This run uses the ASAP7 PDK with modified .lib files. The gates' delay, capacitance and power values were changed, so the results differ from those of the original ASAP7. The other PDK files (.lef, .gds, wire RC) are unchanged.

--- src/rtl/and_tst_pkg.sv ---
// Shared constants for the 6-input AND path exerciser: FSM state codes,
// DUT array size and index map, oscillation drive pattern, sync depth.
package and_tst_pkg;

  localparam int unsigned N_DUT       = 12;
  localparam int unsigned SYNC_STAGES = 2;
  localparam int unsigned PAT_W       = 6;
  localparam int unsigned SEL_W       = 4;
  localparam int unsigned ST_W        = 3;

  localparam logic [PAT_W-1:0] OSC_PATTERN = 6'b111110;
  localparam logic [PAT_W-1:0] PAT_LAST    = 6'h3F;

  // FSM state codes
  localparam logic [ST_W-1:0] ST_IDLE      = 3'd0;
  localparam logic [ST_W-1:0] ST_SW_DRIVE  = 3'd1;
  localparam logic [ST_W-1:0] ST_SW_SAMPLE = 3'd2;
  localparam logic [ST_W-1:0] ST_OSC_ARM   = 3'd3;
  localparam logic [ST_W-1:0] ST_OSC_RUN   = 3'd4;
  localparam logic [ST_W-1:0] ST_DONE      = 3'd5;

  // DUT index = path*3 + h_index (h1/h5/h20 = 0/1/2)
  localparam int unsigned AND_PA_H1  = 0;
  localparam int unsigned AND_PA_H5  = 1;
  localparam int unsigned AND_PA_H20 = 2;
  localparam int unsigned AND_PB_H1  = 3;
  localparam int unsigned AND_PB_H5  = 4;
  localparam int unsigned AND_PB_H20 = 5;
  localparam int unsigned AND_PC_H1  = 6;
  localparam int unsigned AND_PC_H5  = 7;
  localparam int unsigned AND_PC_H20 = 8;
  localparam int unsigned AND_PD_H1  = 9;
  localparam int unsigned AND_PD_H5  = 10;
  localparam int unsigned AND_PD_H20 = 11;

  // Out-of-range selects fall back to index 0
  function automatic logic [SEL_W-1:0] clamp_sel(input logic [SEL_W-1:0] s);
    return (32'(s) >= N_DUT) ? SEL_W'(0) : s;
  endfunction

endpackage

--- src/rtl/and_path_exerciser_if.sv ---
// Control/result interface of the exerciser.
//   master: start, mode, sel, window -> ; <- busy, done, pass, fail_pat, count
//   slave : the exerciser side
interface and_path_exerciser_if #(
  parameter int unsigned WIN_W = 16,
  parameter int unsigned CNT_W = 16
);
  import and_tst_pkg::*;

  logic             start;
  logic             mode;
  logic [SEL_W-1:0] sel;
  logic [WIN_W-1:0] window;
  logic             busy;
  logic             done;
  logic             pass;
  logic [PAT_W-1:0] fail_pat;
  logic [CNT_W-1:0] count;

  modport master (output start, mode, sel, window,
                  input  busy, done, pass, fail_pat, count);
  modport slave  (input  start, mode, sel, window,
                  output busy, done, pass, fail_pat, count);
endinterface

--- src/rtl/and_tst_sync.sv ---
// Multi-flop synchroniser plus one extra flop for rising-edge detection.
//   clk, rst : clock, synchronous active-high reset
//   d        : asynchronous input
//   y_s      : synchronised level
//   rise     : one-cycle pulse on a synchronised 0->1 transition
module and_tst_sync
  import and_tst_pkg::*;
#(
  parameter int unsigned STAGES = SYNC_STAGES
) (
  input  logic clk,
  input  logic rst,
  input  logic d,
  output logic y_s,
  output logic rise
);

  logic [STAGES:0] sh_q;

  always_ff @(posedge clk) begin
    if (rst) sh_q <= '0;
    else     sh_q <= {sh_q[STAGES-1:0], d};
  end

  assign y_s  = sh_q[STAGES-1];
  assign rise = sh_q[STAGES-1] & ~sh_q[STAGES];

endmodule

--- src/rtl/and_path_exerciser.sv ---
// Stimulus/response controller for the AND path variants.
// SWEEP: walks a = 0..63, compares synchronised y against &a.
// OSC  : holds a = 111110 with the ring closed and counts y rising edges.
//   clk, rst : clock, synchronous active-high reset
//   bus      : start/mode/sel/window in, busy/done/pass/fail_pat/count out
//   dut_y    : asynchronous outputs of all DUT variants
//   drv_a    : shared DUT input bus
//   osc_en   : closes the external ring around the selected DUT
module and_path_exerciser
  import and_tst_pkg::*;
#(
  parameter int unsigned SETTLE = 4,
  parameter int unsigned WIN_W  = 16,
  parameter int unsigned CNT_W  = 16
) (
  input  logic                 clk,
  input  logic                 rst,
  and_path_exerciser_if.slave  bus,
  input  logic [N_DUT-1:0]     dut_y,
  output logic [PAT_W-1:0]     drv_a,
  output logic                 osc_en
);

  localparam int unsigned SET_W = (SETTLE > 1) ? $clog2(SETTLE) : 1;

  logic [ST_W-1:0]  state_q,    state_n;
  logic [PAT_W-1:0] pat_q,      pat_n;
  logic [SET_W-1:0] set_q,      set_n;
  logic [WIN_W-1:0] win_q,      win_n;
  logic [1:0]       flush_q,    flush_n;
  logic             fail_q,     fail_n;
  logic [SEL_W-1:0] sel_q,      sel_n;
  logic [WIN_W-1:0] window_q,   window_n;
  logic [PAT_W-1:0] drv_a_q,    drv_a_n;
  logic             osc_en_q,   osc_en_n;
  logic             busy_q,     busy_n;
  logic             done_q,     done_n;
  logic             pass_q,     pass_n;
  logic [PAT_W-1:0] fail_pat_q, fail_pat_n;
  logic [CNT_W-1:0] count_q,    count_n;

  logic y_s, rise, mismatch;

  and_tst_sync #(.STAGES(SYNC_STAGES)) u_sync (
    .clk  (clk),
    .rst  (rst),
    .d    (dut_y[sel_q]),
    .y_s  (y_s),
    .rise (rise)
  );

  // Only the all-ones pattern should drive y high
  assign mismatch = y_s ^ (pat_q == PAT_LAST);

  // State and result registers
  always_ff @(posedge clk) begin
    if (rst) begin
      state_q    <= ST_IDLE;
      pat_q      <= '0;
      set_q      <= '0;
      win_q      <= '0;
      flush_q    <= '0;
      fail_q     <= 1'b0;
      sel_q      <= '0;
      window_q   <= '0;
      drv_a_q    <= '0;
      osc_en_q   <= 1'b0;
      busy_q     <= 1'b0;
      done_q     <= 1'b0;
      pass_q     <= 1'b0;
      fail_pat_q <= '0;
      count_q    <= '0;
    end else begin
      state_q    <= state_n;
      pat_q      <= pat_n;
      set_q      <= set_n;
      win_q      <= win_n;
      flush_q    <= flush_n;
      fail_q     <= fail_n;
      sel_q      <= sel_n;
      window_q   <= window_n;
      drv_a_q    <= drv_a_n;
      osc_en_q   <= osc_en_n;
      busy_q     <= busy_n;
      done_q     <= done_n;
      pass_q     <= pass_n;
      fail_pat_q <= fail_pat_n;
      count_q    <= count_n;
    end
  end

  // Next-state and next-output logic
  always_comb begin
    state_n    = state_q;
    pat_n      = pat_q;
    set_n      = set_q;
    win_n      = win_q;
    flush_n    = flush_q;
    fail_n     = fail_q;
    sel_n      = sel_q;
    window_n   = window_q;
    drv_a_n    = drv_a_q;
    osc_en_n   = osc_en_q;
    busy_n     = busy_q;
    done_n     = done_q;
    pass_n     = pass_q;
    fail_pat_n = fail_pat_q;
    count_n    = count_q;

    case (state_q)
      ST_IDLE, ST_DONE: begin
        if (bus.start) begin
          sel_n      = clamp_sel(bus.sel);
          window_n   = bus.window;
          done_n     = 1'b0;
          pass_n     = 1'b0;
          fail_pat_n = '0;
          count_n    = '0;
          busy_n     = 1'b1;
          fail_n     = 1'b0;
          pat_n      = '0;
          set_n      = '0;
          flush_n    = '0;
          if (bus.mode) begin
            state_n  = ST_OSC_ARM;
            drv_a_n  = OSC_PATTERN;
            osc_en_n = 1'b1;
          end else begin
            state_n  = ST_SW_DRIVE;
            drv_a_n  = '0;
          end
        end
      end

      ST_SW_DRIVE: begin
        if (set_q == SET_W'(SETTLE - 1)) state_n = ST_SW_SAMPLE;
        else                             set_n   = set_q + SET_W'(1);
      end

      ST_SW_SAMPLE: begin
        if (mismatch && !fail_q) begin
          fail_n     = 1'b1;
          fail_pat_n = pat_q;
        end
        if (pat_q == PAT_LAST) begin
          state_n = ST_DONE;
          done_n  = 1'b1;
          busy_n  = 1'b0;
          pass_n  = ~(fail_q | mismatch);
          drv_a_n = '0;
        end else begin
          state_n = ST_SW_DRIVE;
          pat_n   = pat_q + PAT_W'(1);
          drv_a_n = pat_q + PAT_W'(1);
          set_n   = '0;
        end
      end

      ST_OSC_ARM: begin
        // Hold for the synchroniser to flush stale edges
        win_n = window_q;
        if (flush_q == 2'd2) state_n = ST_OSC_RUN;
        else                 flush_n = flush_q + 2'd1;
      end

      ST_OSC_RUN: begin
        if (rise && (count_q != '1)) count_n = count_q + CNT_W'(1);
        // Window of 0 or 1 both give a single run cycle
        if (win_q <= WIN_W'(1)) begin
          state_n  = ST_DONE;
          osc_en_n = 1'b0;
          drv_a_n  = '0;
          done_n   = 1'b1;
          busy_n   = 1'b0;
        end else begin
          win_n = win_q - WIN_W'(1);
        end
      end

      default: state_n = ST_IDLE;
    endcase
  end

  assign drv_a        = drv_a_q;
  assign osc_en       = osc_en_q;
  assign bus.busy     = busy_q;
  assign bus.done     = done_q;
  assign bus.pass     = pass_q;
  assign bus.fail_pat = fail_pat_q;
  assign bus.count    = count_q;

endmodule

--- src/flat_wrapper.sv ---
// flat-port wrapper written by rule: the top's interface ports become plain ports
module and_path_exerciser_flat import and_tst_pkg::*;
#(
  parameter int unsigned SETTLE = 4,
  parameter int unsigned WIN_W  = 16,
  parameter int unsigned CNT_W  = 16
)
  (clk, rst, dut_y, drv_a, osc_en, bus_start, bus_mode, bus_sel, bus_window, bus_busy, bus_done, bus_pass, bus_fail_pat, bus_count);
  and_path_exerciser_if #(.WIN_W(WIN_W), .CNT_W(CNT_W)) bus_i ();
  input  logic clk;
  input  logic rst;
  input  logic [N_DUT-1:0] dut_y;
  output logic [PAT_W-1:0] drv_a;
  output logic osc_en;
  input wire logic [$bits(bus_i.start)-1:0] bus_start;
  input wire logic [$bits(bus_i.mode)-1:0] bus_mode;
  input wire logic [$bits(bus_i.sel)-1:0] bus_sel;
  input wire logic [$bits(bus_i.window)-1:0] bus_window;
  output wire logic [$bits(bus_i.busy)-1:0] bus_busy;
  output wire logic [$bits(bus_i.done)-1:0] bus_done;
  output wire logic [$bits(bus_i.pass)-1:0] bus_pass;
  output wire logic [$bits(bus_i.fail_pat)-1:0] bus_fail_pat;
  output wire logic [$bits(bus_i.count)-1:0] bus_count;
  assign bus_i.start = bus_start;
  assign bus_i.mode = bus_mode;
  assign bus_i.sel = bus_sel;
  assign bus_i.window = bus_window;
  assign bus_busy = bus_i.busy;
  assign bus_done = bus_i.done;
  assign bus_pass = bus_i.pass;
  assign bus_fail_pat = bus_i.fail_pat;
  assign bus_count = bus_i.count;
  and_path_exerciser #(.SETTLE(SETTLE), .WIN_W(WIN_W), .CNT_W(CNT_W)) u_core (.clk(clk), .rst(rst), .bus(bus_i), .dut_y(dut_y), .drv_a(drv_a), .osc_en(osc_en));
endmodule
--- config.mk ---
export PLATFORM = asap7
export DESIGN_NAME = and_path_exerciser_flat
export DESIGN_NICKNAME = d
export VERILOG_FILES = /design/src/rtl/and_tst_pkg.sv /design/src/rtl/and_path_exerciser_if.sv /design/src/rtl/and_tst_sync.sv /design/src/rtl/and_path_exerciser.sv /design/src/flat_wrapper.sv
export SDC_FILE = /design/constraint.sdc
export NUM_CORES = 1
export LEC_CHECK = 0
export ABC_AREA = 1
export BC_NLDM_LIB_FILES = /design/modified/asap7sc7p5t_AO_RVT_FF_nldm_211120.lib /design/modified/asap7sc7p5t_INVBUF_RVT_FF_nldm_220122.lib /design/modified/asap7sc7p5t_OA_RVT_FF_nldm_211120.lib /design/modified/asap7sc7p5t_SIMPLE_RVT_FF_nldm_211120.lib /design/modified/asap7sc7p5t_SEQ_RVT_FF_nldm_220123.lib
export BUFFER_PORTS_ARGS = -buffer_cell BUFx2_ASAP7_75t_R
export CORE_ASPECT_RATIO = 1.4
export CORE_MARGIN = 1
export CORE_UTILIZATION = 59
export CORNER = BC
export DETAILED_ROUTE_END_ITERATION = 10
export GPL_ROUTABILITY_DRIVEN = 1
export PLACE_DENSITY_LB_ADDON = 0.12
export RECOVER_POWER = 25
export SLEW_MARGIN = 25
export SYNTH_ARGS = -nofsm -noshare
export SYNTH_HDL_FRONTEND = slang
export SYNTH_SLANG_ARGS = --single-unit
--- constraint.sdc ---
# times in ps, capacitances in fF
create_clock -name clk -period 170 [get_ports clk]
set_input_delay 34 -clock clk [delete_from_list [all_inputs] [get_ports clk]]
set_output_delay 34 -clock clk [all_outputs]
set_load 0.5 [all_outputs]
--- asap7_excerpts/config.mk ---
# From asap7/config.mk (excerpt)
# A value set with ?= is a default, which the design's own settings replace.
export DONT_USE_CELLS          = *x1p*_ASAP7* *xp*_ASAP7*
export DONT_USE_CELLS          += SDF* ICG*
export IO_PLACER_H             ?= M4
export IO_PLACER_V             ?= M5
export MIN_ROUTING_LAYER       ?= M2
export MIN_CLK_ROUTING_LAYER   ?= M4
export MAX_ROUTING_LAYER       ?= M7
--- asap7_excerpts/tech.lef ---
# From asap7/lef/asap7_tech_1x_201209.lef (excerpt)
LAYER M2
  TYPE ROUTING ;
  DIRECTION HORIZONTAL ;
  WIDTH 0.018 ;
  PITCH 0.045 0.036 ;
END M2
LAYER M3
  TYPE ROUTING ;
  DIRECTION VERTICAL ;
  PITCH 0.036 ;
  WIDTH 0.018 ;
END M3
LAYER M4
  TYPE ROUTING ;
  DIRECTION HORIZONTAL ;
  PITCH 0.048 ;
  WIDTH 0.024 ;
END M4
LAYER M5
  TYPE ROUTING ;
  DIRECTION VERTICAL ;
  PITCH 0.048 ;
  WIDTH 0.024 ;
END M5
LAYER M6
  TYPE ROUTING ;
  DIRECTION HORIZONTAL ;
  PITCH 0.064 ;
  WIDTH 0.032 ;
END M6
LAYER M7
  TYPE ROUTING ;
  DIRECTION VERTICAL ;
  PITCH 0.064 ;
  WIDTH 0.032 ;
  TYPE ROUTING ;
  DIRECTION VERTICAL ;
END M7
# From asap7/lef/asap7sc7p5t_28_R_1x_220121a.lef (excerpt)
SITE asap7sc7p5t
  CLASS CORE ;
  SIZE 0.054 BY 0.270 ;
END asap7sc7p5t
--- asap7_excerpts/setRC.tcl ---
# From asap7/setRC.tcl (excerpt)
# Resistance in kohm and capacitance in fF, per um of wire. Final timing uses extracted values instead.
set_layer_rc -layer M2 -resistance 4.62311E-02 -capacitance 1.84542E-01
set_layer_rc -layer M3 -resistance 3.63251E-02 -capacitance 1.53955E-01
set_layer_rc -layer M4 -resistance 2.03083E-02 -capacitance 1.89434E-01
set_layer_rc -layer M5 -resistance 1.93005E-02 -capacitance 1.71593E-01
set_layer_rc -layer M6 -resistance 1.18619E-02 -capacitance 1.76146E-01
set_layer_rc -layer M7 -resistance 1.25311E-02 -capacitance 1.47030E-01
set_wire_rc -signal -resistance 3.23151E-02 -capacitance 1.73323E-01
set_wire_rc -clock -resistance 5.13971E-02 -capacitance 1.44549E-01
--- asap7_excerpts/modified/cells.lib ---
/* modified .lib: these are not the original PDK's values */
/* An excerpt, not the whole library; the values are the modified ones that the flow read. Cells:
   for some kinds of gate, the type with the most instances after synthesis of run 1. It also covers
   part of the worst setup path after layout of run 1. Some of that path's arcs have their delay
   table, with only the index points near the path's slews and loads. Further tables are examples,
   with their first few index points only. All files have the units and conditions of the first.
   Everything else is left out. */
/* /design/modified/asap7sc7p5t_AO_RVT_FF_nldm_211120.lib (modified) */
library (asap7sc7p5t_AO_RVT_FF_nldm_211120) {
  delay_model : table_lookup;
  capacitive_load_unit (1,ff);
  leakage_power_unit : "1pW";
  time_unit : "1ps";
  voltage_unit : "1V";
  nom_voltage : 0.77;
  lu_table_template (delay_template_7x7_x1) {
    variable_1 : input_net_transition;
    variable_2 : total_output_net_capacitance;
  }
  cell (AO21x1_ASAP7_75t_R) {
    area : 0.08748;
    leakage_power () {
      value : 46.7486;
    }
    pin (Y) {
      direction : output;
      function : "(A1 * A2) + (B)";
      timing () {
        related_pin : "A1";
        timing_sense : positive_unate;
        timing_type : combinational;
        cell_rise (delay_template_7x7_x1) {
          index_1 ("5, 10, 20");
          index_2 ("0.72, 1.44");
          values ( \
            "10.9519, 12.9723", \
            "11.7317, 13.7554", \
            "13.0228, 15.0835" \
          );
        }
      }
    }
    pin (A1) {
      direction : input;
      capacitance : 0.607608;
    }
    pin (A2) {
      direction : input;
      capacitance : 0.62149;
    }
    pin (B) {
      direction : input;
      capacitance : 0.621774;
    }
  }
}
/* /design/modified/asap7sc7p5t_INVBUF_RVT_FF_nldm_220122.lib (modified) */
library (asap7sc7p5t_INVBUF_RVT_FF_nldm_211120) {
  lu_table_template (delay_template_7x7_x1) {
    variable_1 : input_net_transition;
    variable_2 : total_output_net_capacitance;
  }
  cell (BUFx2_ASAP7_75t_R) {
    area : 0.0729;
    leakage_power () {
      value : 51.3174;
    }
    pin (Y) {
      direction : output;
      function : "A";
    }
    pin (A) {
      direction : input;
      capacitance : 0.582812;
    }
  }
  cell (BUFx3_ASAP7_75t_R) {
    area : 0.08748;
    pin (Y) {
      direction : output;
      function : "A";
      timing () {
        related_pin : "A";
        timing_sense : positive_unate;
        timing_type : combinational;
        cell_fall (delay_template_7x7_x1) {
          index_1 ("20, 40, 80");
          index_2 ("11.52, 23.04, 46.08");
          values ( \
            "23.4076, 31.5819, 47.6793", \
            "27.8421, 36.0553, 52.1611", \
            "34.0355, 42.3118, 58.4546" \
          );
        }
      }
    }
    pin (A) {
      direction : input;
      capacitance : 0.700448;
    }
  }
  cell (INVx1_ASAP7_75t_R) {
    area : 0.04374;
    leakage_power () {
      value : 18.2651;
    }
    pin (Y) {
      direction : output;
      function : "!A";
      timing () {
        related_pin : "A";
        timing_sense : negative_unate;
        timing_type : combinational;
        cell_rise (delay_template_7x7_x1) {
          index_1 ("10, 20, 40");
          index_2 ("1.44, 2.88");
          values ( \
            "5.088, 7.30116", \
            "6.70167, 9.32309", \
            "8.924, 12.4356" \
          );
        }
      }
    }
    pin (A) {
      direction : input;
      capacitance : 0.827296;
    }
  }
}
/* /design/modified/asap7sc7p5t_OA_RVT_FF_nldm_211120.lib (modified) */
library (asap7sc7p5t_OA_RVT_FF_nldm_211120) {
  lu_table_template (delay_template_7x7_x1) {
    variable_1 : input_net_transition;
    variable_2 : total_output_net_capacitance;
  }
  power_lut_template (power_template_7x7_x1) {
    variable_1 : input_transition_time;
    variable_2 : total_output_net_capacitance;
  }
  cell (OAI21x1_ASAP7_75t_R) {
    area : 0.11664;
    leakage_power () {
      value : 94.3218;
    }
    pin (Y) {
      direction : output;
      function : "(!A1 * !A2) + (!B)";
      timing () {
        related_pin : "A2";
        timing_sense : negative_unate;
        timing_type : combinational;
        cell_fall (delay_template_7x7_x1) {
          index_1 ("10, 20, 40");
          index_2 ("0.72, 1.44, 2.88");
          values ( \
            "5.06872, 6.20847, 8.31506", \
            "6.0232, 7.31102, 9.62359", \
            "7.32125, 8.91209, 11.6487" \
          );
        }
      }
      internal_power () {
        related_pin : "B";
        when : "(!A1 * A2)";
        rise_power (power_template_7x7_x1) {
          index_1 ("5, 10, 20");
          index_2 ("0.72, 1.44, 2.88");
          values ( \
            "0.493164, 0.5027, 0.515963", \
            "0.481739, 0.487494, 0.499652", \
            "0.481876, 0.486243, 0.490793" \
          );
        }
      }
    }
    pin (A1) {
      direction : input;
      capacitance : 1.26399;
    }
    pin (A2) {
      direction : input;
      capacitance : 1.1005;
    }
    pin (B) {
      direction : input;
      capacitance : 1.40647;
    }
  }
}
/* /design/modified/asap7sc7p5t_SIMPLE_RVT_FF_nldm_211120.lib (modified) */
library (asap7sc7p5t_SIMPLE_RVT_FF_nldm_250407) {
  lu_table_template (delay_template_7x7) {
    variable_1 : input_net_transition;
    variable_2 : total_output_net_capacitance;
  }
  power_lut_template (power_template_7x7) {
    variable_1 : input_transition_time;
    variable_2 : total_output_net_capacitance;
  }
  cell (AND3x1_ASAP7_75t_R) {
    area : 0.08748;
    cell_leakage_power : 67.0616;
    leakage_power () {
      value : 67.0616;
    }
    pin (Y) {
      direction : output;
      function : "(A * B * C)";
      timing () {
        related_pin : "A";
        timing_sense : positive_unate;
        timing_type : combinational;
        cell_rise (delay_template_7x7) {
          index_1 ("5, 10, 20");
          index_2 ("1.44, 2.88, 5.76, 11.52");
          values ( \
            "12.1163, 15.0087, 20.2048, 30.1181", \
            "12.9377, 15.8257, 21.0299, 30.9501", \
            "14.5936, 17.4907, 22.6919, 32.6218" \
          );
        }
      }
    }
    pin (A) {
      direction : input;
      capacitance : 0.777453;
    }
    pin (B) {
      direction : input;
      capacitance : 0.728812;
    }
    pin (C) {
      direction : input;
      capacitance : 0.768046;
    }
  }
  cell (NAND2x1_ASAP7_75t_R) {
    area : 0.08748;
    cell_leakage_power : 58.4182;
    leakage_power () {
      value : 58.4182;
    }
    pin (Y) {
      direction : output;
      function : "(!A) + (!B)";
      timing () {
        related_pin : "B";
        timing_sense : negative_unate;
        timing_type : combinational;
        cell_rise (delay_template_7x7) {
          index_1 ("20, 40, 80");
          index_2 ("0.72, 1.44");
          values ( \
            "7.43419, 9.5016", \
            "9.86398, 12.5726", \
            "13.5047, 17.0712" \
          );
        }
      }
      internal_power () {
        related_pin : "B";
        rise_power (power_template_7x7) {
          index_1 ("5, 10, 20");
          index_2 ("0.72, 1.44");
          values ( \
            "0.256402, 0.28033", \
            "0.233854, 0.254614", \
            "0.225882, 0.238302" \
          );
        }
      }
    }
    pin (A) {
      direction : input;
      capacitance : 1.1653;
    }
    pin (B) {
      direction : input;
      capacitance : 1.16699;
    }
  }
  cell (NOR2x1_ASAP7_75t_R) {
    area : 0.08748;
    cell_leakage_power : 53.2126;
    leakage_power () {
      value : 53.2126;
    }
    pin (Y) {
      direction : output;
      function : "(!A * !B)";
      timing () {
        related_pin : "A";
        timing_sense : negative_unate;
        timing_type : combinational;
        cell_rise (delay_template_7x7) {
          index_1 ("5, 10");
          index_2 ("0.72, 1.44, 2.88");
          values ( \
            "5.01103, 6.40619, 9.13493", \
            "5.91112, 7.35081, 10.0932" \
          );
        }
      }
    }
    pin (A) {
      direction : input;
      capacitance : 1.15481;
    }
    pin (B) {
      direction : input;
      capacitance : 1.17044;
    }
  }
  cell (OR2x2_ASAP7_75t_R) {
    area : 0.08748;
    cell_leakage_power : 104.663;
    leakage_power () {
      value : 104.663;
    }
    pin (Y) {
      direction : output;
      function : "(A) + (B)";
      timing () {
        related_pin : "A";
        timing_sense : positive_unate;
        timing_type : combinational;
        cell_rise (delay_template_7x7) {
          index_1 ("5, 10, 20");
          index_2 ("1.44, 2.88");
          values ( \
            "9.42724, 10.9817", \
            "10.4573, 12.0078", \
            "12.3987, 13.9491" \
          );
        }
      }
    }
    pin (A) {
      direction : input;
      capacitance : 0.700425;
    }
    pin (B) {
      direction : input;
      capacitance : 0.697891;
    }
  }
  cell (XOR2x2_ASAP7_75t_R) {
    area : 0.16038;
    cell_leakage_power : 105.672;
    leakage_power () {
      value : 105.672;
    }
    pin (Y) {
      direction : output;
      function : "(A * !B) + (!A * B)";
      timing () {
        related_pin : "A";
        timing_sense : non_unate;
        timing_type : combinational;
        cell_rise (delay_template_7x7) {
          index_1 ("5, 10, 20");
          index_2 ("1.44, 2.88, 5.76");
          values ( \
            "21.1238, 23.4879, 27.5124", \
            "22.4656, 24.8335, 28.8571", \
            "24.7992, 27.1691, 31.1953" \
          );
        }
      }
    }
    pin (A) {
      direction : input;
      capacitance : 1.20495;
    }
    pin (B) {
      direction : input;
      capacitance : 1.30891;
    }
  }
}
/* /design/modified/asap7sc7p5t_SEQ_RVT_FF_nldm_220123.lib (modified) */
library (asap7sc7p5t_SEQ_RVT_FF_nldm_220123) {
  lu_table_template (delay_template_7x7) {
    variable_1 : input_net_transition;
    variable_2 : total_output_net_capacitance;
  }
  power_lut_template (passive_power_template_7x1) {
    variable_1 : input_transition_time;
  }
  cell (DFFHQNx1_ASAP7_75t_R) {
    area : 0.2916;
    leakage_power () {
      value : 149.191;
    }
    pin (QN) {
      direction : output;
      function : "IQN";
      timing () {
        related_pin : "CLK";
        timing_sense : non_unate;
        timing_type : rising_edge;
        cell_fall (delay_template_7x7) {
          index_1 ("10, 20");
          index_2 ("2.88, 5.76");
          values ( \
            "24.9951, 30.1333", \
            "26.5668, 31.7067" \
          );
        }
      }
    }
    pin (CLK) {
      direction : input;
      capacitance : 0.51679;
      internal_power () {
        when : "(!D * !QN)";
        fall_power (passive_power_template_7x1) {
          index_1 ("5, 10, 20");
          values ( \
            "0.759136, 0.753008, 0.747554" \
          );
        }
      }
    }
    pin (D) {
      direction : input;
      capacitance : 0.615136;
    }
    ff (IQN,IQNN) {
      clocked_on : "CLK";
      next_state : "!D";
    }
  }
}
# results with the modified .lib
# Word level (Yosys, flattened, before mapping)
# Cells that the tools add are included.
# classes
add_sub_neg	5
n_mul	0
n_div	0
order_cmp	3
eq_ne	21
shift	0
mux	46
bitwise_logic	5
n_reduce_logical	23
# op_table
op	n
16-bit case mux with 2 select lines	2
16-bit 2-to-1 mux	3
6-bit 2-to-1 mux	7
6-bit case mux with 2 select lines	2
6-bit case mux with 3 select lines	1
3-bit AND reduction	6
16-bit by 1-bit adder with 16-bit output, second input constant	1
16-bit by 1-bit less-or-equal comparator with 1-bit output, second input constant	1
16-bit inequality test, second input constant	1
4-bit AND reduction	4
16-bit by 1-bit subtractor with 16-bit output, second input constant	1
3-bit 2-to-1 mux	5
3-bit case mux with 5 select lines	1
2-bit by 1-bit inequality test with 1-bit output, second input constant	6
2-bit inequality test, second input constant	6
1-bit 2-to-1 mux	11
2-bit 2-to-1 mux	5
2-bit nonzero test	4
6-bit by 1-bit adder with 6-bit output, second input constant	1
3-bit by 2-bit == test with 1-bit output, second input constant	2
3-bit == test, second input constant	2
6-bit == test, second input constant	1
1-bit case mux with 2 select lines	3
1-bit case mux with 3 select lines	2
19 further kinds	25
# totals
regBits	85
latch_bits	0
ramBits	0
romBits	0
in_bits	36
word_cells	119
mem_count	0

# Logic depth before layout (Yosys ltp)
# Gate-level depths: netlist of run 1.
# logic_depth
depth_word	6
depth_mapped	10
ltp_nobuf	10

# Hierarchy
# A second synthesis of run 1 with hierarchy kept.
# unflattened
hier_cells	628
area_unflattened_um2	73.906
# modules_own_cells
module	instances	cells_per_inst	area_each_um2	seq_area_each_um2
and_path_exerciser	1	618	72.550	23.911
and_tst_sync	1	10	1.356	0.875

# Worst setup path after synthesis of run 1
# Ideal clock, no wire load.
# synth_timing
path_kind	register -> register
start	reg u_core.count_q[1] (netlist: u_core.bus.count[1])
end	reg u_core.count_q[5] (netlist: u_core.bus.count[5])
setup_time_ps	8.6
arrival_time_ps	129.6
path_slack_ps	31.8
stages_incl_launch_ff	9
n_path_buf	1
synth_period_minus_slack_ps	138.2
cell_sequence	DFFHQNx1 > NOR2x2 > NAND2x1 > NOR2x2 > AND3x1 > OAI21x1 > BUFx6f > AO21x1 > AND2x2
# synth_between
elab_chain_cells	4
word_cells_on_any_way	7
classes_between	add/sub: 1; eq/ne: 2; mux: 2; reduce/logical: 2
# synth_lines
element	line_no	text
from (decl)	and_path_exerciser.sv:40	logic [CNT_W-1:0] count_q, count_n;
from (signal assigned)	and_path_exerciser.sv:88	count_q <= count_n;
parallel branches: the longest is 4 deep, another holds 16-bit by 1-bit adder with 16-bit output	n/a	
# Several ways; the timed one is not identified. The select of a mux whose other input is x is not followed.
# A chain may end at the register's enable or synchronous reset.

# Worst setup path after layout of run 1
# layout_timing
start	reg u_core.state_q[2]
end	reg u_core.window_q[3]
# layout_between
elab_chain_cells	3
word_cells_on_any_way	4
classes_between	eq/ne: 1; reduce/logical: 3
# layout_lines
element	line_no	text
from (decl)	and_path_exerciser.sv:26	logic [ST_W-1:0] state_q, state_n;
from (signal assigned)	and_path_exerciser.sv:74	state_q <= state_n;
3-bit == test or 3-bit logical NOT (tied branches)	and_path_exerciser.sv:110	case (state_q)
2-bit OR reduction (*)	and_path_exerciser.sv:110	
2-bit AND reduction (no line) (*)	n/a	
to (signal assigned)	and_path_exerciser.sv:81	window_q <= window_n;
to (decl)	and_path_exerciser.sv:33	logic [WIN_W-1:0] window_q, window_n;
# Mark *: on every way between the ends. The rest lies on a longest branch, timed or not.

# The excerpt's cells in the synthesized netlist of run 1
# synth_cells_by_type
lib_cell	n	area_um2
INVx1	100	4.374
DFFHQNx1	85	24.786
NAND2x1	69	6.036
OAI21x1	61	7.115
NOR2x1	58	5.074
AND3x1	36	3.149
AO21x1	29	2.537
BUFx2	14	1.021
BUFx3	6	0.525
OR2x2	5	0.437
XOR2x2	1	0.160
types not in the excerpt (26)	158	18.342
all cells	622	73.556

# Worst setup path after layout of run 1, arc by arc
# Extracted parasitics: loads include the wires, and delays are computed at the effective capacitance, not at the whole load.
# layout_path_start
path_kind	register -> register
launch_clk_at_ps	43.2
# layout_arcs
lib_cell	pins	edges	wire_delay_in_ps	input_slew_ps	fanout	output_load_fF	arc_delay_ps	t_out_ps
DFFHQNx1	CLK -> QN	rise -> fall	0.0	18.6	3	3.71	27.7	70.9
INVx2	A -> Y	fall -> rise	0.2	17.3	7	9.12	11.0	82.1
OAI21x1	A2 -> Y	rise -> fall	0.6	18.2	2	1.91	7.8	90.5
INVx1	A -> Y	fall -> rise	0.1	13.5	2	1.75	6.1	96.7
AND3x1	A -> Y	rise -> rise	0.2	8.2	4	5.07	19.3	116.2
INVx2	A -> Y	rise -> fall	0.4	23.0	13	14.93	12.7	129.3
BUFx3	A -> Y	fall -> fall	4.5	29.3	20	19.49	28.3	162.1
NAND2x1	B -> Y	fall -> rise	5.8	39.4	1	0.71	9.7	177.6
OA211x2	B -> Y	rise -> rise	0.1	10.6	1	0.69	14.1	191.8
# layout_capture
arrival_time_ps	191.9
t_required_ps	207.8
path_slack_ps	15.9

# results with the modified .lib
==> flow_summary.toml, run 1 <==
[status]
status = "completed"

[floorplanning]
die_width_um = 11.44
die_y_um = 15.21
core_um2 = 121.8
rows = 48
dieArea_um2 = 173.9
initial_utilization_pct = 60.40
io_pins = 68

[placement]
finalWeightedCongestion = 0.5708
place_area_um2 = 79.64
hpwl_um = 998.5
portBuffers = 67
dp_slack_ps = 20.21
place_inst = 770

[sta]
setup_viol = 0
max_freq_mhz = 6489
hold_violations = 0
drv_slew = 0
period_share_pct = 90.65
slew_headroom_pct = 78.62
worst_pin_slew_ps = 68.42
min_period_ps = 154.1
rsz0062_at_grt = "false"
finClkSkew_ps = 3.076
hold_slack_ps = 7.726
setup_tns_ps = 0
layout_setup_ws_ps = 15.90

[drt]
vias_per_cell = 6.547
drt_wl_total_um = 1296
drc = 0
wl_m4_um = 73
highest_layer = "M5"
antenna_left = 0
num_vias = 5146
first_pass_iters = 3
wl_m3_um = 696
m2Wirelength_um = 478
wl_per_cell_um = 1.649
drtIter0Drc = 33

[clocking]
cts_root_buffer = "BUFx4"
clk_pin_slew_ps = 19
numCtsBuffers = 9
cts_setup_buffers = 0
cts_tree = "done"
clockBufferDepth = 2
cts_sinks = 85
cts_hold_buf = 0
h-tree-depth = 3
worstSkewPairLatency_ps = 43
ctsResizeCount = 0

[final_layout]
fillers = 706
syn_to_final_growth_pct = 10.68
final_nets = 721
final_cells = 786
drive_above_1_share_pct = 29.28
post-route-util_pct = 66.86
num_antenna_cells = 0
final_cell_area_um2 = 81.41

[pwr]
p_seq_share_pct = 35.7
max-vdd-ir-drop_uv = 12850
power.density_nw_per_um2 = 46980
power_switching_mw = 1.790
power_mw = 3.825
p_leak_nw = 44.69
pwr-share-clk_pct = 10.9
swShare_pct = 46.80
combPwrFrac_pct = 53.4
p_int_mw = 2.035

[worst_setup_path]
crit_type = "reg2reg"
path_max_fanout = 20
cp.arrival_ps = 192
rrSetupSlack_ps = 16
r2r_end = "u_core.window_q[3]$_SDFFE_PP0P_"
cp-start-kind = "flop"
end_kind = "flop"
reg2reg_from = "u_core.state_q[2]$_SDFFE_PP0P_"
r2r_cells = 8
crit_required_ps = 208

[synth]
yosysWarnings = 1
netlist_area_um2 = 73.56
synth_fa_ha_area_share_pct = 0
synth_compound_area_share_pct = 26.92
avgSynthCellArea_um2 = 0.1183
syn_nets = 658
synth_xor_area_share_pct = 0.2180
synth_comb_area_leader = "simple AND/OR/NAND/NOR gates"
synth-simple-area-share_pct = 28.62
synthCells = 622
ys_seq_elements = 85
ys_types = 37
ys_seq_area_share_pct = 33.70

[min_path]
hp-class = "in2reg"
whs_endpoint = "u_core.window_q[6]$_SDFFE_PP0P_"
min-delay-start = "bus_window[6]"
min_path_cells = 2

[global_route]
grt-ovfl-total = 0
grt_pass1_vias = 4915
grt_max_degree = 32
grt_usage_pct = 9.303
grt_pass1_wl_um = 2136

[run]
maxCapViolCount = 0
[worst max-delay path by stage]
stage | from | to | depth (start not counted)
floorplan | u_core.bus.count[1]$_SDFFE_PP0P_ | u_core.bus.count[5]$_SDFFE_PP0P_ | 8
global route | u_core.state_q[2]$_SDFFE_PP0P_ | u_core.window_q[3]$_SDFFE_PP0P_ | 8
detailed placement | u_core.state_q[0]$_SDFFE_PP0P_ | u_core.win_q[13]$_SDFFE_PP0P_ | 6
finish | u_core.state_q[2]$_SDFFE_PP0P_ | u_core.window_q[3]$_SDFFE_PP0P_ | 8
CTS | u_core.state_q[0]$_SDFFE_PP0P_ | u_core.win_q[13]$_SDFFE_PP0P_ | 6
global placement | bus_start | u_core.bus.count[6]$_SDFFE_PP0P_ | 7
[layout make-up]
class	instances	area [µm²]	area share [%]
clock buffers	14	1.662	2.042
well taps	96	2.799	3.438
clock inverters	2	0.1312	0.1612
inverters	105	4.724	5.802
flip-flops and latches	85	24.79	30.44
repair buffers	82	6.299	7.736
multi-input cells	402	41.01	50.38
[cells in the mapped netlist (all sizes together)]
| cell type | count | area [µm²] |
|---|---|---|
| AND2 | 30 | 2.624 |
| AND3 | 39 | 3.660 |
| AND4 | 5 | 0.5249 |
| AO21 | 29 | 2.537 |
| AO22 | 1 | 0.1312 |
| AOI21 | 27 | 3.149 |
| AOI211 | 4 | 0.6998 |
| AOI22 | 1 | 0.1458 |
| BUF | 30 | 3.033 |
| DFFHQN | 85 | 24.79 |
| INV | 105 | 4.724 |
| NAND2 | 73 | 6.619 |
| NAND3 | 7 | 1.254 |
| NOR2 | 61 | 5.511 |
| OA21 | 33 | 3.368 |
| OA211 | 17 | 1.983 |
| OA221 | 1 | 0.2333 |
| OAI21 | 61 | 7.115 |
| OAI22 | 3 | 0.4374 |
| OR2 | 5 | 0.4374 |
| OR3 | 1 | 0.08748 |
| OR4 | 1 | 0.1021 |
| OR5 | 2 | 0.2333 |
| XOR2 | 1 | 0.1604 |
[state kept, by name, summed over array words and instances (netlist names), 2 cells and up]
register / flops
u_core.bus.count: 16
u_core.bus.fail_pat: 6
u_core.drv_a: 6
u_core.flush_q: 2
u_core.pat_q: 6
u_core.sel_q: 4
u_core.set_q: 2
u_core.state_q: 3
u_core.u_sync.sh_q: 3
u_core.win_q: 16
u_core.window_q: 16
[cells by family after synthesis]
family / after synthesis
simple gates: 224
compound gates: 177
buf+inv: 135
flops: 85
xor+xnor: 1
[cells in the final DEF, fill, tap and decap left out, types with 6 or more instances in the layout]
cell	count
INVx1	100
DFFHQNx1	85
BUFx2	69
OA21x2	33
BUFx4	9
BUFx3	12
NAND2x1	69
OAI21x1	61
OA211x2	17
NOR2x1	58
AND3x1	36
NAND3x1	6
AOI21x1	27
AO21x1	29
AND2x2	30
[worst max-delay path, stage by stage, from the launching register on]
cell and delay, ps:
DFFHQNx1 28, INVx2 11, OAI21x1 8, INVx1 6, AND3x1 19, INVx2 13, BUFx3 28, NAND2x1 10
OA211x2 14
[per-layer routing]
metal  up-vias  track usage [%]
M1        2129                -
M2        2760            18.58
M3         207            20.99
M4          50            2.123
M5           0            3.180
M6           0                0
M7           -                0
[power groups by stage]
stage               sequential, mW  combinational, mW  clock, mW
global route                  1.38               2.14      0.438
CTS                           1.37               2.05      0.418
detailed placement            1.40               2.04          0
finish                        1.37               2.04      0.416
floorplan                     1.34               1.95          0
global placement              1.40               2.02          0
No activity file was read; power rests on OpenSTA's default activity.
==> run 2, diff against run 1 <==
--- a/config.mk
+++ b/config.mk
@@ -14,6 +14,7 @@
 export CORNER = BC
 export DETAILED_ROUTE_END_ITERATION = 10
 export GPL_ROUTABILITY_DRIVEN = 1
+export MAX_ROUTING_LAYER = M5
 export PLACE_DENSITY_LB_ADDON = 0.12
 export RECOVER_POWER = 25
 export SLEW_MARGIN = 25
# results with the modified .lib
==> flow_summary.toml, run 2 (synthesized netlist as in run 1, its figures left out) <==
[worst_setup_path]
path_delay_family = "buffers and inverters"
slowest_stage = "DFFHQNx1"
crit_chain = "OAI21x1 > INVx1 > AND3x1 > INVx2 > BUFx3 > NAND2x1 > OA211x2"
cp_num_buf_inv = 3
slowest_delay_ps = 36
end_kind = "flop"
cp.arrival_ps = 188
path_max_fanout = 18
cp-start-kind = "flop"
rrSetupSlack_ps = 20
crit_required_ps = 208
crit_type = "reg2reg"

[floorplanning]
dieArea_um2 = 173.9
rows = 48
initial_utilization_pct = 60.40
die_width_um = 11.44
die_y_um = 15.21
io_pins = 68
core_um2 = 121.8

[sta]
setup_viol = 0
worst_pin_slew_ps = 58.07
drv_slew = 0
min_period_ps = 150.2
period_share_pct = 88.37
finClkSkew_ps = 3.395
rsz0062_at_grt = "false"
setup_tns_ps = 0
max_freq_mhz = 6656
hold_violations = 0
slew_headroom_pct = 81.85

[pwr]
p_leak_nw = 44.84
max-vdd-ir-drop_uv = 13360
power.density_nw_per_um2 = 46900

[global_route]
grt_usage_pct = 12.34
grt_max_degree = 29
grt_pass1_wl_um = 2196
grt-ovfl-total = 0
grt_pass1_vias = 5037

[clocking]
cts_sinks = 85
numCtsBuffers = 9
worstSkewPairLatency_ps = 43
clockBufferDepth = 2
h-tree-depth = 3
cts_setup_buffers = 0
clk_pin_slew_ps = 18
cts_hold_buf = 0
cts_root_buffer = "BUFx4"
cts_tree = "done"
ctsResizeCount = 0

[final_layout]
syn_to_final_growth_pct = 11.02
final_common_cell = "INVx1"
post-route-util_pct = 67.06
num_antenna_cells = 0
drive_above_1_share_pct = 29.48
fillers = 685
final_cell_area_um2 = 81.66
final_nets = 723
layout_common_cells = "100 x INVx1, 85 x DFFHQNx1, 71 x BUFx2"

[drt]
antenna_left = 0
wl_per_cell_um = 1.638
vias_per_cell = 6.457
drt_wl_total_um = 1291
first_pass_iters = 2
drc = 0
drtIter0Drc = 84
num_vias = 5088

[placement]
place_area_um2 = 79.93
portBuffers = 67
hpwl_um = 1011
finalWeightedCongestion = 0.6076

[run]
maxCapViolCount = 0

[min_path]
hp-class = "in2reg"

[status]
status = "completed"
==> run 2: cell count changes in the layout (fill, tap and decap cells not counted), sizes merged <==
cell and delta:
BUF +2
==> run 2: worst paths after layout <==
kind | startpoint | to | cells after the start
worst min register to register | u_core.u_sync.sh_q[0]$_SDFF_PP0_ | u_core.u_sync.sh_q[1]$_SDFF_PP0_ | 1
worst min-delay path | bus_window[3] | u_core.window_q[3]$_SDFFE_PP0P_ | 2
worst max-delay path | u_core.state_q[1]$_SDFFE_PP0P_ | u_core.window_q[3]$_SDFFE_PP0P_ | 7
worst max register to register | u_core.state_q[1]$_SDFFE_PP0P_ | u_core.window_q[3]$_SDFFE_PP0P_ | 7
==> run 2: power by group <==
group	internal (mW)	switching [mW]
Sequential	1.14	0.223
Combinational	0.753	1.30
Clock	0.148	0.262
Total	2.04	1.79
==> run 2: layout make-up <==
type / instances / area [µm²] / area share [%]
clock inverter: 2 / 0.1458 / 0.1785
timing repair buffer: 84 / 6.576 / 8.052
multi-input combinational: 402 / 41.01 / 50.22
tap: 96 / 2.799 / 3.428
sequential: 85 / 24.79 / 30.35
clock buffer: 14 / 1.618 / 1.982
inverter: 105 / 4.724 / 5.785
==> run 2: through the flow <==
step	std cells	setup WS, ps	power, mW	hold slack [ps]
floorplan	622	31.79	3.287	19.32
global placement	772	22.78	3.429	19.95
detailed placement	772	21.22	3.451	20.29
CTS	788	22.19	3.845	7.073
global route	788	14.24	3.978	5.326
finish	788	19.77	3.830	7.754
==> run 2: per-layer routing <==
| metal | wire (µm) | share of wire (%) | track usage, % |
|---|---|---|---|
| M7 | 0 | 0 | - |
| M4 | 63 | 4.9 | 2.191 |
| M5 | 44 | 3.4 | 2.919 |
| M2 | 488 | 38 | 19.44 |
| M6 | 0 | 0 | - |
| M3 | 694 | 54 | 21.18 |
==> run 3, diff against run 2 <==
--- a/config.mk
+++ b/config.mk
@@ -8,9 +8,11 @@
 export ABC_AREA = 1
 export BC_NLDM_LIB_FILES = /design/modified/asap7sc7p5t_AO_RVT_FF_nldm_211120.lib /design/modified/asap7sc7p5t_INVBUF_RVT_FF_nldm_220122.lib /design/modified/asap7sc7p5t_OA_RVT_FF_nldm_211120.lib /design/modified/asap7sc7p5t_SIMPLE_RVT_FF_nldm_211120.lib /design/modified/asap7sc7p5t_SEQ_RVT_FF_nldm_220123.lib
 export BUFFER_PORTS_ARGS = -buffer_cell BUFx2_ASAP7_75t_R
+export CELL_PAD_IN_SITES_DETAIL_PLACEMENT = 1
+export CELL_PAD_IN_SITES_GLOBAL_PLACEMENT = 2
 export CORE_ASPECT_RATIO = 1.4
 export CORE_MARGIN = 1
-export CORE_UTILIZATION = 59
+export CORE_UTILIZATION = 38
 export CORNER = BC
 export DETAILED_ROUTE_END_ITERATION = 10
 export GPL_ROUTABILITY_DRIVEN = 1
# results with the modified .lib
==> flow_summary.toml, run 3 (synthesized netlist as in run 1, its figures left out) <==
[status]
status = "completed"

[clocking]
cts_tree = "done"
h-tree-depth = 3
numCtsBuffers = 9
clk_pin_slew_ps = 19
cts_hold_buf = 0
clockBufferDepth = 2
worstSkewPairLatency_ps = 44
ctsResizeCount = 0
cts_root_buffer = "BUFx4"
cts_sinks = 85
cts_setup_buffers = 0

[pwr]
max-vdd-ir-drop_uv = 9665
power_mw = 3.894
p_int_mw = 2.078
swShare_pct = 46.62
p_leak_nw = 45.11
pwr-share-clk_pct = 11.6
combPwrFrac_pct = 53.4
p_seq_share_pct = 35.0
power_switching_mw = 1.815
power.density_nw_per_um2 = 47050

[final_layout]
drive_above_1_share_pct = 29.58
layout_common_cells = "100 x INVx1, 85 x DFFHQNx1, 70 x BUFx2"
num_antenna_cells = 0
syn_to_final_growth_pct = 12.51
final_nets = 724
final_cell_area_um2 = 82.76
post-route-util_pct = 43.59
fillers = 1289
final_common_cell = "INVx1"

[drt]
m2Wirelength_um = 590
first_pass_iters = 4
wl_per_cell_um = 1.860
wl_m3_um = 825
drtIter0Drc = 98
antenna_left = 0
drc = 0
num_vias = 5072
drt_wl_total_um = 1512
wl_m4_um = 44
vias_per_cell = 6.239

[floorplanning]
dieArea_um2 = 254.0
initial_utilization_pct = 38.75
die_width_um = 13.76
rows = 60
io_pins = 68
die_y_um = 18.46
core_um2 = 189.8

[min_path]
hp-class = "in2reg"
min_path_cells = 2

[sta]
slew_headroom_pct = 68.71
drv_slew = 0
min_period_ps = 149.0
period_share_pct = 87.66
hold_violations = 0
setup_viol = 0
worst_pin_slew_ps = 100.1
setup_tns_ps = 0
max_freq_mhz = 6710
finClkSkew_ps = 3.675
rsz0062_at_grt = "false"

[global_route]
grt_max_degree = 26
grt_pass1_wl_um = 2493
grt_usage_pct = 9.866
grt-ovfl-total = 0
grt_pass1_vias = 5235

[placement]
hpwl_um = 1177
portBuffers = 67
finalWeightedCongestion = 0.5306
place_area_um2 = 80.83

[worst_setup_path]
crit_required_ps = 208
cp-start-kind = "flop"
end_kind = "flop"
path_max_fanout = 14
crit_type = "reg2reg"
r2r_cells = 8
cp.arrival_ps = 187

[run]
maxCapViolCount = 0
==> run 3: power by group through the flow <==
stage                     clock (mW)  combinational [mW]  sequential [mW]
after detailed placement           0                2.10             1.40
after global placement             0                2.08             1.40
after CTS                      0.461                2.10             1.37
final                          0.450                2.08             1.36
after global routing           0.477                2.20             1.38
after floorplan                    0                1.95             1.34
==> run 3: cell type report <==
cell class | instances | area, µm² | share of cell area, %
multi-input cells | 402 | 41.01 | 49.56
flip-flops and latches | 85 | 24.79 | 29.95
repair buffers | 85 | 6.736 | 8.140
inverters | 105 | 4.724 | 5.708
well taps | 120 | 3.499 | 4.228
clock buffers | 15 | 1.939 | 2.343
clock inverters | 1 | 0.05832 | 0.07047
==> run 3: critical path, stage by stage (launching register included) <==
cell and delay (ps):
DFFHQNx1 31, NAND2x2 12, NOR2x2 11, NAND3x1 9, OAI21x1 15, NAND2x2 21
INVx3 14, AO21x1 19, NOR2x1 5
==> run 3: metal layers <==
| layer | up-vias | global-route usage (%) | part of all wire [%] |
|---|---|---|---|
| M2 | 2764 | 15.21 | 39 |
| M3 | 123 | 17.09 | 55 |
| M6 | 0 | - | 0 |
| M7 | - | - | 0 |
| M4 | 50 | 1.607 | 2.9 |
| M5 | 0 | 2.602 | 3.4 |
| M1 | 2135 | - | - |
==> run 3: path summary, 6_finish.rpt <==
kind / from / to / slack, ps
worst max-delay path: u_core.win_q[4]$_SDFFE_PP0P_ / u_core.win_q[13]$_SDFFE_PP0P_ / 21
worst min register to register: u_core.u_sync.sh_q[0]$_SDFF_PP0_ / u_core.u_sync.sh_q[1]$_SDFF_PP0_ / 19
worst max register to register: u_core.win_q[4]$_SDFFE_PP0P_ / u_core.win_q[13]$_SDFFE_PP0P_ / 21
worst min-delay path: bus_window[6] / u_core.window_q[6]$_SDFFE_PP0P_ / 6
==> run 3: through the flow <==
stage / std cells / hold slack [ps] / worst slack (ps)
floorplan: 622 / 19.32 / 31.79
global placement: 797 / 20.19 / 22.80
detailed placement: 797 / 20.39 / 21.23
CTS: 813 / 5.032 / 22.64
global route: 813 / 3.107 / 15.24
finish: 813 / 6.251 / 20.97
